[src/rtl/pkt_producer_if.sv]
// Producer-side FIFO write port: push strobe and data out, full flag back.
interface pkt_producer_if;
   logic        wfull;
   logic        wpush;
   logic [15:0] wdata;

   modport master (input wfull, output wpush, output wdata);
   modport slave  (output wfull, input wpush, input wdata);
endinterface

[src/rtl/pkt_producer.sv]
// Frame producer: pushes header {HDR_TAG,len}, len incrementing payload words
// starting at seed, then a 16-bit wrapping checksum of header and payload.
module pkt_producer #(
   parameter logic [7:0] HDR_TAG = 8'hA5
) (
   input  logic                wclk,
   input  logic                wrst_n,
   input  logic                start,
   input  logic [7:0]          len,
   input  logic [15:0]         seed,
   pkt_producer_if.master      fifo,
   output logic                busy,
   output logic                done
);

   localparam int unsigned LEN_W  = 8;
   localparam int unsigned DATA_W = 16;

   typedef enum logic [1:0] {
      IDLE = 2'd0,
      HDR  = 2'd1,
      PAY  = 2'd2,
      SUM  = 2'd3
   } state_t;

   state_t              state;
   logic [LEN_W-1:0]    len_q;
   logic [DATA_W-1:0]   seed_q;
   logic [LEN_W-1:0]    cnt;
   logic [DATA_W-1:0]   acc;
   logic [DATA_W-1:0]   wdata_q;
   logic                xfer;
   logic [DATA_W-1:0]   acc_nxt;

   // A word moves whenever a frame is active and the FIFO has room.
   assign xfer       = (state != IDLE) && !fifo.wfull;
   assign fifo.wpush = xfer;
   assign fifo.wdata = wdata_q;
   assign acc_nxt    = acc + wdata_q;

   // wdata is preloaded one step ahead so it is stable while stalled.
   always_ff @(posedge wclk or negedge wrst_n) begin
      if (!wrst_n) begin
         state   <= IDLE;
         len_q   <= '0;
         seed_q  <= '0;
         cnt     <= '0;
         acc     <= '0;
         wdata_q <= '0;
         busy    <= 1'b0;
         done    <= 1'b0;
      end else begin
         done <= 1'b0;
         case (state)
            IDLE: begin
               if (start) begin
                  len_q   <= len;
                  seed_q  <= seed;
                  cnt     <= '0;
                  acc     <= '0;
                  wdata_q <= {HDR_TAG, len};
                  busy    <= 1'b1;
                  state   <= HDR;
               end
            end
            HDR: begin
               if (xfer) begin
                  acc <= acc_nxt;
                  if (len_q != '0) begin
                     wdata_q <= seed_q;
                     cnt     <= '0;
                     state   <= PAY;
                  end else begin
                     wdata_q <= acc_nxt;
                     state   <= SUM;
                  end
               end
            end
            PAY: begin
               if (xfer) begin
                  acc <= acc_nxt;
                  if (cnt == len_q - LEN_W'(1)) begin
                     wdata_q <= acc_nxt;
                     state   <= SUM;
                  end else begin
                     cnt     <= cnt + LEN_W'(1);
                     wdata_q <= wdata_q + DATA_W'(1);
                  end
               end
            end
            SUM: begin
               if (xfer) begin
                  busy  <= 1'b0;
                  done  <= 1'b1;
                  state <= IDLE;
               end
            end
            default: state <= IDLE;
         endcase
      end
   end

endmodule

[src/flat_wrapper.sv]
// flat-port wrapper written by rule: the top's interface ports become plain ports
module pkt_producer_flat 
#(
   parameter logic [7:0] HDR_TAG = 8'hA5
)
  (wclk, wrst_n, start, len, seed, busy, done, fifo_wfull, fifo_wpush, fifo_wdata);
  pkt_producer_if fifo_i ();
  input  logic wclk;
  input  logic wrst_n;
  input  logic start;
  input  logic [7:0] len;
  input  logic [15:0] seed;
  output logic busy;
  output logic done;
  input wire logic [$bits(fifo_i.wfull)-1:0] fifo_wfull;
  output wire logic [$bits(fifo_i.wpush)-1:0] fifo_wpush;
  output wire logic [$bits(fifo_i.wdata)-1:0] fifo_wdata;
  assign fifo_i.wfull = fifo_wfull;
  assign fifo_wpush = fifo_i.wpush;
  assign fifo_wdata = fifo_i.wdata;
  pkt_producer #(.HDR_TAG(HDR_TAG)) u_core (.wclk(wclk), .wrst_n(wrst_n), .start(start), .len(len), .seed(seed), .fifo(fifo_i), .busy(busy), .done(done));
endmodule
[config.mk]
export PLATFORM = ihp-sg13g2
export DESIGN_NAME = pkt_producer_flat
export DESIGN_NICKNAME = d
export VERILOG_FILES = /design/src/rtl/pkt_producer_if.sv /design/src/rtl/pkt_producer.sv /design/src/flat_wrapper.sv
export SDC_FILE = /design/constraint.sdc
export NUM_CORES = 1
export LEC_CHECK = 0
export BUFFER_PORTS_ARGS = -buffer_cell sg13g2_buf_2
export CAP_MARGIN = 40
export CORE_ASPECT_RATIO = 0.6
export CORE_MARGIN = 20
export CORE_UTILIZATION = 55
export DETAILED_ROUTE_END_ITERATION = 10
export PLACE_DENSITY = 0.72
export SLEW_MARGIN = 20
export SYNTH_ARGS = -nofsm -noshare
export SYNTH_HDL_FRONTEND = slang
export SYNTH_SLANG_ARGS = --single-unit
[constraint.sdc]
create_clock -name wclk -period 3.5 [get_ports wclk]
set_clock_uncertainty 0.2 [all_clocks]
set_input_delay 1.05 -clock wclk [delete_from_list [all_inputs] [get_ports wclk]]
set_output_delay 1.05 -clock wclk [all_outputs]
set_load 0.01 [all_outputs]
==> summary.md, run 1 <==
| Metric | Value |
|---|---|
| Mean Syn Cell Area | `14.65 sq um` |
| H-tree levels | `4` |
| Leak | `371.0 nW` |
| Hold_buf cts | `0` |
| WL/cell | `27.64 um` |
| Fin area | `0.009595 sq mm` |
| Layout net count | `667` |
| # resized after CTS | `0` |
| CTS sink cnt | `68` |
| DRT Metal2 WL | `8514 um` |
| Max-slew violations | `0` |
| Vias | `4397` |
| Antenna violations before repair | `0` |
| Synthesized area | `0.008553 sq mm` |
| Final Util | `65.77%` |
| DRC Markers | `0` |
| Cell variety after synth | `31` |
| Clock transition at path regs | `0.03 ns` |
| Setup TNS | `0 ns` |
| Final period util | `73.57%` |
| Final Hold Vio Count | `0` |
| Final GP Congestion | `0.5094` |
| Required @ worst endpoint | `2.25 ns` |
| Share of the synthesized area in the top cell type | `38.95%` |
| Largest net degree at the start of global routing | `17` |
| N_diodes | `0` |
| Slew margin rel. | `80.05%` |
| Main synth FF type | `dfrbpq_1` |
| Iter 0 DRT Violations | `276` |
| Drt pass-1 iters | `4` |
| Max-fanout violation count | `1` |
| Count leader, synth | `o21ai_1` |
| Boundary Pins | `47` |
| Input/output buffers | `46` |
| Maximum VDD drop | `11.84 mV` |
| Die Span X | `201.0 um` |
| Post-synthesis register bit count | `68` |
| CP max FO | `8` |
| Status | `finished with violations` |
| Overall routed net length | `17940 um` |
| Crit path kind | `in -> out` |
| Worst skew pair latency | `0.30 ns` |
| CP Capture Type | `output port` |
| Setup-failing EPs final | `0` |
| Metal4 routed WL | `722 um` |
| Max Cap Viol | `0` |
| Hold slack | `0.1047 ns` |
| Synth top area cells | `dfrbpq_1 (39%), o21ai_1 (8.1%), mux2_1 (5.5%), xnor2_1 (4.8%), a21oi_1 (4.3%)` |
| Synth area leader | `dfrbpq_1` |
| Initial Util | `58.63%` |
| Failing checks | `fanout limit` |
| Total routing usage reported by global routing | `9.152%` |
| Vias per cell | `6.775` |
| Root buf cell | `buf_8` |
| Tap cells | `0` |
| First-pass GRT wire length | `28430 um` |
| DPL Wire Length | `13920 um` |
| Vert. Die Dim | `136.6 um` |
| CTS Buffer Depth | `2` |
| Area after DPL | `0.008780 sq mm` |
| Syn_nets | `612` |
| Cell Rows | `24` |
| CP startpoint kind | `primary input` |
| Synth warn | `1` |
| Core area | `0.01459 sq mm` |
| Final min period | `2.575 ns` |
| Global route overflow | `0` |
| Seq/Total Area, Yosys | `38.95%` |
| Area growth syn-to-layout | `12.18%` |
| Synth cell count leaders | `o21ai_1 (76), dfrbpq_1 (68), nor2_1 (43)` |
| Worst hold path type | `reg -> reg` |
| RSZ-0062 raised after global routing | `no` |
| Share of layout cells above drive strength 1 | `11.09%` |
| CTS tree | `built` |
| TritonCTS Buffers | `17` |
| Fmax | `0.3883 GHz` |
| Critical Path AT | `1.33 ns` |
| WL Metal3 | `8666 um` |
| Worst-Margin Slew | `0.5002 ns` |
| Die Area | `0.02745 sq mm` |
| Cell Pwr Density | `456.2 mW/mm^2` |
| Setup bufs post-CTS | `0` |
| Number of global-route vias before repair | `4424` |
| Antenna Nets Post-Route | `0` |
| Post-Syn Instances | `584` |
-- flip-flops by register name (all words and copies together) (netlist names) --
register	count
u_core.len_q	8
u_core.acc	16
u_core.done	1
u_core.state	2
u_core.busy	1
u_core.cnt	8
u_core.seed_q	16
u_core.fifo.wdata	16
-- layout make-up --
type                            count  area, sq um
Clock buffer                       17        749.3
Clock inverter                     12        65.32
Fill cell                         740         4993
Inverter                           28        152.4
Multi-Input combinational cell    436         4570
Sequential cell                    68         3331
Timing Repair Buffer               88        725.8
-- metrics by stage --
step	setup WS (ns)	cells	power (mW)
2_1_floorplan	0.9886	584	2.973
3_3_place_gp	0.9413	620	3.310
3_5_place_dp	0.9351	620	3.373
4_1_cts	0.9340	649	4.375
5_1_grt	0.8924	649	4.632
6_report	0.9250	649	4.377
-- path summary, 6_finish.rpt --
kind | start | endpoint | slack (ns) | depth (start not counted)
min | u_core.busy$_DFFE_PN0P_ | u_core.busy$_DFFE_PN0P_ | 0.10 | 2
max in group asynchronous | wrst_n | u_core.acc[14]$_DFFE_PN0P_ | 1.57 | 4
min reg2reg | u_core.busy$_DFFE_PN0P_ | u_core.busy$_DFFE_PN0P_ | 0.10 | 2
max | fifo_wfull | fifo_wpush | 0.92 | 3
max reg2reg | u_core.len_q[0]$_DFFE_PN0P_ | u_core.fifo.wdata[1]$_DFFE_PN0P_ | 1.18 | 10
min in group asynchronous | wrst_n | u_core.fifo.wdata[5]$_DFFE_PN0P_ | 0.80 | 1
-- cells by family after synthesis --
logic type / share of synthesized area (%)
simple gates: 20.45
compound gates: 21.18
buf+inv: 7.616
flops: 38.95
xor+xnor: 6.280
mux: 5.516
-- power breakdown --
group          total (mW)  switching (mW)  internal, mW
clock               0.981           0.287         0.693
sequential           1.76           0.248          1.51
combinational        1.64           0.956         0.683
total                4.38            1.49          2.88
-- routing by layer --
metal	vias to the layer above	track usage, %	share of wire [%]
Metal1	2220	-	-
Metal2	2020	21.20	47
Metal3	154	15.97	48
Metal4	3	0.03347	4.0
Metal5	-	0	0.18
-- worst max-delay path: stages --
cell,delay (ns)
buf_2,0.10
nor2_1,0.07
buf_2,0.10
-- cell usage in the layout, fill, tap and decap left out, types with 6 or more instances in the layout --
cell type | Yosys | layout
nor2_1 | 43 | 43
buf_2 | 10 | 48
nor4_1 | 6 | 6
mux2_1 | 26 | 26
a22oi_1 | 24 | 24
nand3b_1 | 8 | 8
dfrbpq_1 | 68 | 68
xor2_1 | 9 | 9
inv_1 | 28 | 40
buf_16 | 0 | 16
and2_1 | 18 | 18
nor3_1 | 21 | 21
nand2b_1 | 11 | 11
a21oi_1 | 41 | 41
a21o_1 | 18 | 18
xnor2_1 | 28 | 28
nand3_1 | 14 | 14
nand2_1 | 41 | 41
nor2b_1 | 10 | 10
or2_1 | 9 | 9
o21ai_1 | 76 | 76
buf_1 | 34 | 40
a221oi_1 | 18 | 18
No activity file was read; power rests on OpenSTA's default activity.
==> inputs of run 2 (changes only) <==
Clock period 3.5 ns to 2.6 ns, I/O delays scaled along.
==> summary.md, run 2 (synthesized netlist as in run 1, its figures left out) <==
| Metric | Value |
|---|---|
| R2r worst-path depth | `9 (-1)` |
| Leak | `366.8 nW (-1.1%)` |
| Vert. Die Dim | `136.6 um (unchanged)` |
| Drt pass-1 iters | `4 (unchanged)` |
| Final Hold Vio Count | `0 (unchanged)` |
| Multi-input combinational cell area | `0.004570 sq mm (unchanged)` |
| Largest net degree at the start of global routing | `17 (unchanged)` |
| Worst-Margin Slew | `0.4624 ns (-0.03777 ns)` |
| CTS sink cnt | `68 (unchanged)` |
| Total routing usage reported by global routing | `9.348% (+0.20 points)` |
| Slew margin rel. | `81.56% (+1.5 points)` |
| Antenna Nets Post-Route | `0 (unchanged)` |
| RR Startpoint | `u_core.fifo.wdata[4]$_DFFE_PN0P_` |
| Area growth syn-to-layout | `12.64%` |
| Hold path depth | `2 (unchanged)` |
| Iter 0 DRT Violations | `294 (+6.5%)` |
| Die Area | `0.02745 sq mm (unchanged)` |
| Failing checks | `fanout limit` |
| Root buf cell | `buf_8` |
| Maximum VDD drop | `9.856 mV (-17%)` |
| Hold_buf cts | `0 (unchanged)` |
| Tap cells | `0 (unchanged)` |
| CP startpoint kind | `flop` |
| # fillers | `747 (+0.95%)` |
| WL/cell | `28.17 um (+1.9%)` |
| RSZ-0062 raised after global routing | `no` |
| Register area | `0.003331 sq mm (unchanged)` |
| Die Span X | `201.0 um (unchanged)` |
| Hold_sp | `u_core.busy$_DFFE_PN0P_` |
| Worst hold endpoint | `u_core.busy$_DFFE_PN0P_` |
| Buffers & Inverters on Critical Path | `1 (-1)` |
| Initial Util | `58.63% (unchanged)` |
| DPL Wire Length | `14270 um (+2.5%)` |
| Crit path max-delay family | `simple AND/OR/NAND/NOR gates` |
| Critical Path, Cell by Cell | `buf_1, nand3_1, nor4_2, nand4_1, xnor2_1, a221oi_1, nand3b_1, a22oi_1, nor3_1` |
| Number of global-route vias before repair | `4456 (+0.72%)` |
| Worst hold path type | `reg -> reg` |
| Boundary Pins | `47 (unchanged)` |
| # resized after CTS | `0 (unchanged)` |
| Fmax | `0.4407 GHz` |
| Required @ worst endpoint | `2.58 ns (+0.33 ns)` |
| TritonCTS Buffers | `17 (unchanged)` |
| Placed Cells | `626 (+0.97%)` |
| Core area | `0.01459 sq mm (unchanged)` |
| Cell Pwr Density | `615.0 mW/mm^2 (+35%)` |
| Vias per cell | `6.769 (about the same)` |
| Final min period | `2.269 ns` |
| Worst skew pair latency | `0.30 ns (about the same)` |
| Final Util | `66.04% (+0.27 points)` |
| H-tree levels | `4 (unchanged)` |
| Slowest stage delay, CP | `0.35 ns (+0.25 ns)` |
| Finished Layout Cells | `655 (+0.92%)` |
| CP max FO | `7 (-1)` |
| Status | `finished with violations` |
| Critical path's slowest cell | `nor4_2` |
| Vias | `4434 (+0.84%)` |
| First-pass GRT wire length | `28880 um (+1.6%)` |
| Final period util | `87.28%` |
| Setup TNS | `0 ns (unchanged)` |
| DRC Markers | `0 (unchanged)` |
| Clock transition at path regs | `0.03 ns (about the same)` |
| Reg2reg end | `u_core.fifo.wdata[15]$_DFFE_PN0P_` |
| CTS tree | `built` |
| Antenna violations before repair | `0 (unchanged)` |
| CP Capture Type | `flop` |
| Input/output buffers | `46 (unchanged)` |
| Final GP Congestion | `0.4986 (-2.1%)` |
| Share of layout cells above drive strength 1 | `10.69% (-0.41 points)` |
| CTS Buffer Depth | `2 (unchanged)` |
| Max Cap Viol | `0 (unchanged)` |
| R2R Setup Slk | `0.33 ns (-0.85 ns)` |
| Cell Rows | `24 (unchanged)` |
| Setup bufs post-CTS | `0 (unchanged)` |
| Setup-failing EPs final | `0 (unchanged)` |
| Layout net count | `673 (+0.90%)` |
| N_diodes | `0 (unchanged)` |
| Max-fanout violation count | `1 (unchanged)` |
| Commonest cells after routing, fill and taps aside | `o21ai_1 (76), dfrbpq_1 (68), buf_1 (48)` |
| Critical Path AT | `2.25 ns (+0.92 ns)` |
| Overall routed net length | `18450 um (+2.9%)` |
| Max-slew violations | `0 (unchanged)` |
| Commonest non-fill, non-tap cell in the layout | `o21ai_1` |
| Crit path kind | `reg -> reg` |
| Global route overflow | `0 (unchanged)` |
[run 2: cell count changes in the layout (fill, tap and decap cells not counted), sizes merged]
cell / change
buf: +6
[run 2: final cells by class]
| class | instances | area share, % |
|---|---|---|
| inverter | 28 | 1.582 |
| clock buffer | 17 | 7.778 |
| clock inverter | 12 | 0.6780 |
| sequential | 68 | 34.58 |
| multi-input combinational | 436 | 47.44 |
| timing repair buffer | 94 | 7.947 |
[run 2: report_power, final]
part / switching (mW) / internal, mW
Sequential: 0.339 / 2.03
Combinational: 1.31 / 0.924
Clock: 0.389 / 0.934
Total: 2.04 / 3.89
[run 2: worst register-to-register path, delay by kind of cell, from the launching register on]
family	cells	stage delay [ns]
DFF	1	0.25
buffers and inverters	1	0.17
AOI/OAI and AO/OA	2	0.41
and+or+nand+nor	5	0.99
xor gates and xnor gates	1	0.14
[run 2: routing by layer]
layer,vias to the layer above,routed length [um],track usage (%)
Metal5,-,13,0
Metal4,2,964,0.2677
Metal3,169,8858,15.91
Metal2,2025,8617,21.94
Metal1,2238,-,-
[run 2: how the worst max path moves through the flow]
stage                                                start                                end  slack, ns  cells past startpoint
after floorplan                                 fifo_wfull   u_core.fifo.wdata[8]$_DFFE_PN0P_       0.57                      8
after global placement                          fifo_wfull          u_core.cnt[3]$_DFFE_PN0P_       0.46                      8
after detailed placement                        fifo_wfull          u_core.cnt[3]$_DFFE_PN0P_       0.41                      8
after CTS                 u_core.fifo.wdata[4]$_DFFE_PN0P_  u_core.fifo.wdata[15]$_DFFE_PN0P_       0.36                      9
after global routing      u_core.fifo.wdata[4]$_DFFE_PN0P_  u_core.fifo.wdata[15]$_DFFE_PN0P_       0.13                      9
final                     u_core.fifo.wdata[4]$_DFFE_PN0P_  u_core.fifo.wdata[15]$_DFFE_PN0P_       0.33                      9
[run 2: metrics by stage]
stage	cell area [sq um]	worst slack, ns	hold WS [ns]	power [mW]
after floorplan	8553	0.5707	0.08074	4.002
final	9634	0.3308	0.1021	5.925
after CTS	9634	0.3622	0.1078	5.920
after global placement	8820	0.4623	0.08915	4.471
after global routing	9634	0.1313	0.1323	6.263
after detailed placement	8820	0.4078	0.09867	4.559
==> inputs of run 3 (changes only) <==
Settings changed: CAP_MARGIN 40 to default, CTS_BUF_LIST from default to sg13g2_buf_16.
==> summary.md, run 3 (synthesized netlist as in run 1, its figures left out) <==
| Metric | Value |
|---|---|
| Vias | `4463 (+0.65%)` |
| Root buf cell | `buf_16` |
| Maximum VDD drop | `9.247 mV (-6.2%)` |
| Cell Pwr Density | `616.5 mW/mm^2 (+0.25%)` |
| CTS tree | `built` |
| WL/cell | `28.10 um (-0.24%)` |
| CP max FO | `7 (unchanged)` |
| Total routing usage reported by global routing | `9.290% (-0.058 points)` |
| Vert. Die Dim | `136.6 um (unchanged)` |
| Antenna Nets Post-Route | `0 (unchanged)` |
| Drt pass-1 iters | `4 (unchanged)` |
| Die Area | `0.02745 sq mm (unchanged)` |
| Required @ worst endpoint | `2.49 ns (-0.09 ns)` |
| Final Hold Vio Count | `0 (unchanged)` |
| Final period util | `87.03% (-0.25 points)` |
| Antenna violations before repair | `0 (unchanged)` |
| Critical path depth in cells | `9 (unchanged)` |
| CP Capture Type | `flop` |
| Fmax | `0.4420 GHz (+0.29%)` |
| Post-place setup slack | `0.4078 ns (unchanged)` |
| TritonCTS Buffers | `17 (unchanged)` |
| R2r worst-path depth | `9 (unchanged)` |
| Hold path depth | `2 (unchanged)` |
| Buffers & Inverters on Critical Path | `1 (unchanged)` |
| CTS sink cnt | `68 (unchanged)` |
| Hold slack | `0.1010 ns (-0.001147 ns)` |
| Core area | `0.01459 sq mm (unchanged)` |
| CP startpoint kind | `flop` |
| Register share of total power | `39.9% (about the same)` |
| Slew margin rel. | `81.74% (+0.18 points)` |
| Worst hold path type | `reg -> reg` |
| H-tree levels | `4 (unchanged)` |
| WL Metal3 | `8883 um (+0.28%)` |
| Setup TNS | `0 ns (unchanged)` |
| Setup-failing EPs final | `0 (unchanged)` |
| Combinational Power Share | `37.6% (about the same)` |
| Largest net degree at the start of global routing | `17 (unchanged)` |
| Final Util | `66.19% (+0.15 points)` |
| Share of layout cells above drive strength 1 | `10.69% (unchanged)` |
| Worst skew pair latency | `0.22 ns (-0.08 ns)` |
| NetSw | `2.041 mW (+0.26%)` |
| Crit path max-delay family | `simple AND/OR/NAND/NOR gates` |
| Max Cap Viol | `0 (unchanged)` |
| Crit path kind | `reg -> reg` |
| Clk network pwr share | `22.5% (+0.2 points)` |
| Number of global-route vias before repair | `4479 (+0.52%)` |
| Commonest cells after routing, fill and taps aside | `o21ai_1 (76), dfrbpq_1 (68), buf_1 (48)` |
| Vias per cell | `6.814 (+0.65%)` |
| Critical path's slowest cell | `nor4_2` |
| DRT Metal2 WL | `8625 um (about the same)` |
| Slowest stage delay, CP | `0.34 ns (about the same)` |
| Critical Path, Cell by Cell | `buf_1, nand3_1, nor4_2, nand4_1, xnor2_1, a221oi_1, nand3b_1, a22oi_1, nor3_1` |
| DPL Wire Length | `14270 um (unchanged)` |
| Die Span X | `201.0 um (unchanged)` |
| Setup bufs post-CTS | `0 (unchanged)` |
| Input/output buffers | `46 (unchanged)` |
| Status | `finished with violations` |
| Setup WS post-layout | `0.3373 ns (+0.006521 ns)` |
| Final min period | `2.263 ns (-0.006521 ns)` |
| Failing checks | `fanout limit` |
| CTS Buffer Depth | `2 (unchanged)` |
| First-pass GRT wire length | `28850 um (-0.10%)` |
| Layout net count | `673 (unchanged)` |
| Leak | `365.5 nW (-0.35%)` |
| Area growth syn-to-layout | `12.90%` |
| N_diodes | `0 (unchanged)` |
| # fillers | `748 (+0.13%)` |
| Clock transition at path regs | `0.02 ns (about the same)` |
| Initial Util | `58.63% (unchanged)` |
| Worst-Margin Slew | `0.4579 ns (-0.004539 ns)` |
| Hold_buf cts | `0 (unchanged)` |
| # resized after CTS | `0 (unchanged)` |
| Boundary Pins | `47 (unchanged)` |
| Critical Path AT | `2.16 ns (-0.09 ns)` |
| Max-fanout violation count | `1 (unchanged)` |
| DRC Markers | `0 (unchanged)` |
| Tap cells | `0 (unchanged)` |
| Metal4 routed WL | `899 um (-6.7%)` |
| Final GP Congestion | `0.4986 (unchanged)` |
| Iter 0 DRT Violations | `332 (+13%)` |
| Overall routed net length | `18410 um (-0.24%)` |
| Global route overflow | `0 (unchanged)` |
| Max-slew violations | `0 (unchanged)` |
| Cell Rows | `24 (unchanged)` |
| RSZ-0062 raised after global routing | `no` |
| Commonest non-fill, non-tap cell in the layout | `o21ai_1` |
| Cell Int Power | `3.912 mW (+0.58%)` |
| Net Sw Frac | `34.29% (-0.074 points)` |
## run 3: changes by cell type in the layout (fill, tap and decap cells not counted)
cell,previous run,this run
buf_8,1,0
buf_16,16,17
## run 3: power by group through the flow
stage          registers (mW)  logic (mW)  clock network, mW
5_1_grt                  2.42        2.46               1.40
6_report                 2.37        2.24               1.34
3_3_place_gp             2.36        2.11                  0
3_5_place_dp             2.38        2.18                  0
4_1_cts                  2.37        2.21               1.36
2_1_floorplan            2.21        1.80                  0
## run 3: final timing paths
kind | from | end | slack [ns]
max reg2reg | u_core.fifo.wdata[4]$_DFFE_PN0P_ | u_core.fifo.wdata[15]$_DFFE_PN0P_ | 0.34
min in group asynchronous | wrst_n | u_core.acc[9]$_DFFE_PN0P_ | 0.63
max | u_core.fifo.wdata[4]$_DFFE_PN0P_ | u_core.fifo.wdata[15]$_DFFE_PN0P_ | 0.34
min | u_core.busy$_DFFE_PN0P_ | u_core.busy$_DFFE_PN0P_ | 0.10
max in group asynchronous | wrst_n | u_core.seed_q[0]$_DFFE_PN0P_ | 1.01
min reg2reg | u_core.busy$_DFFE_PN0P_ | u_core.busy$_DFFE_PN0P_ | 0.10
## run 3: area by class of cell
class / count / area, sq um / area share (%)
flip-flops and latches: 68 / 3331 / 34.50
clock inverters: 12 / 65.32 / 0.6764
multi-input cells: 436 / 4570 / 47.33
repair buffers: 94 / 765.7 / 7.929
inverters: 28 / 152.4 / 1.578
clock buffers: 17 / 771.1 / 7.986
## run 3: worst reg2reg max path, delay by kind of cell, from the launching register on
kind,cells,stage delay [ns]
xor+xnor,1,0.14
simple gates,5,0.98
buf+inv,1,0.17
compound gates,2,0.41
flops,1,0.25
## run 3: per-layer routing
metal	track usage, %	share of wire (%)	vias to the layer above
Metal1	-	-	2244
Metal2	21.55	47	2043
Metal5	0	0	-
Metal3	15.99	48	176
Metal4	0.2845	4.9	0
## run 3: stage by stage
| stage | area [sq um] | cells | power (mW) |
|---|---|---|---|
| 2_1_floorplan | 8553 | 584 | 4.002 |
| 3_3_place_gp | 8820 | 626 | 4.471 |
| 3_5_place_dp | 8820 | 626 | 4.559 |
| 4_1_cts | 9656 | 655 | 5.941 |
| 5_1_grt | 9656 | 655 | 6.280 |
| 6_report | 9656 | 655 | 5.953 |
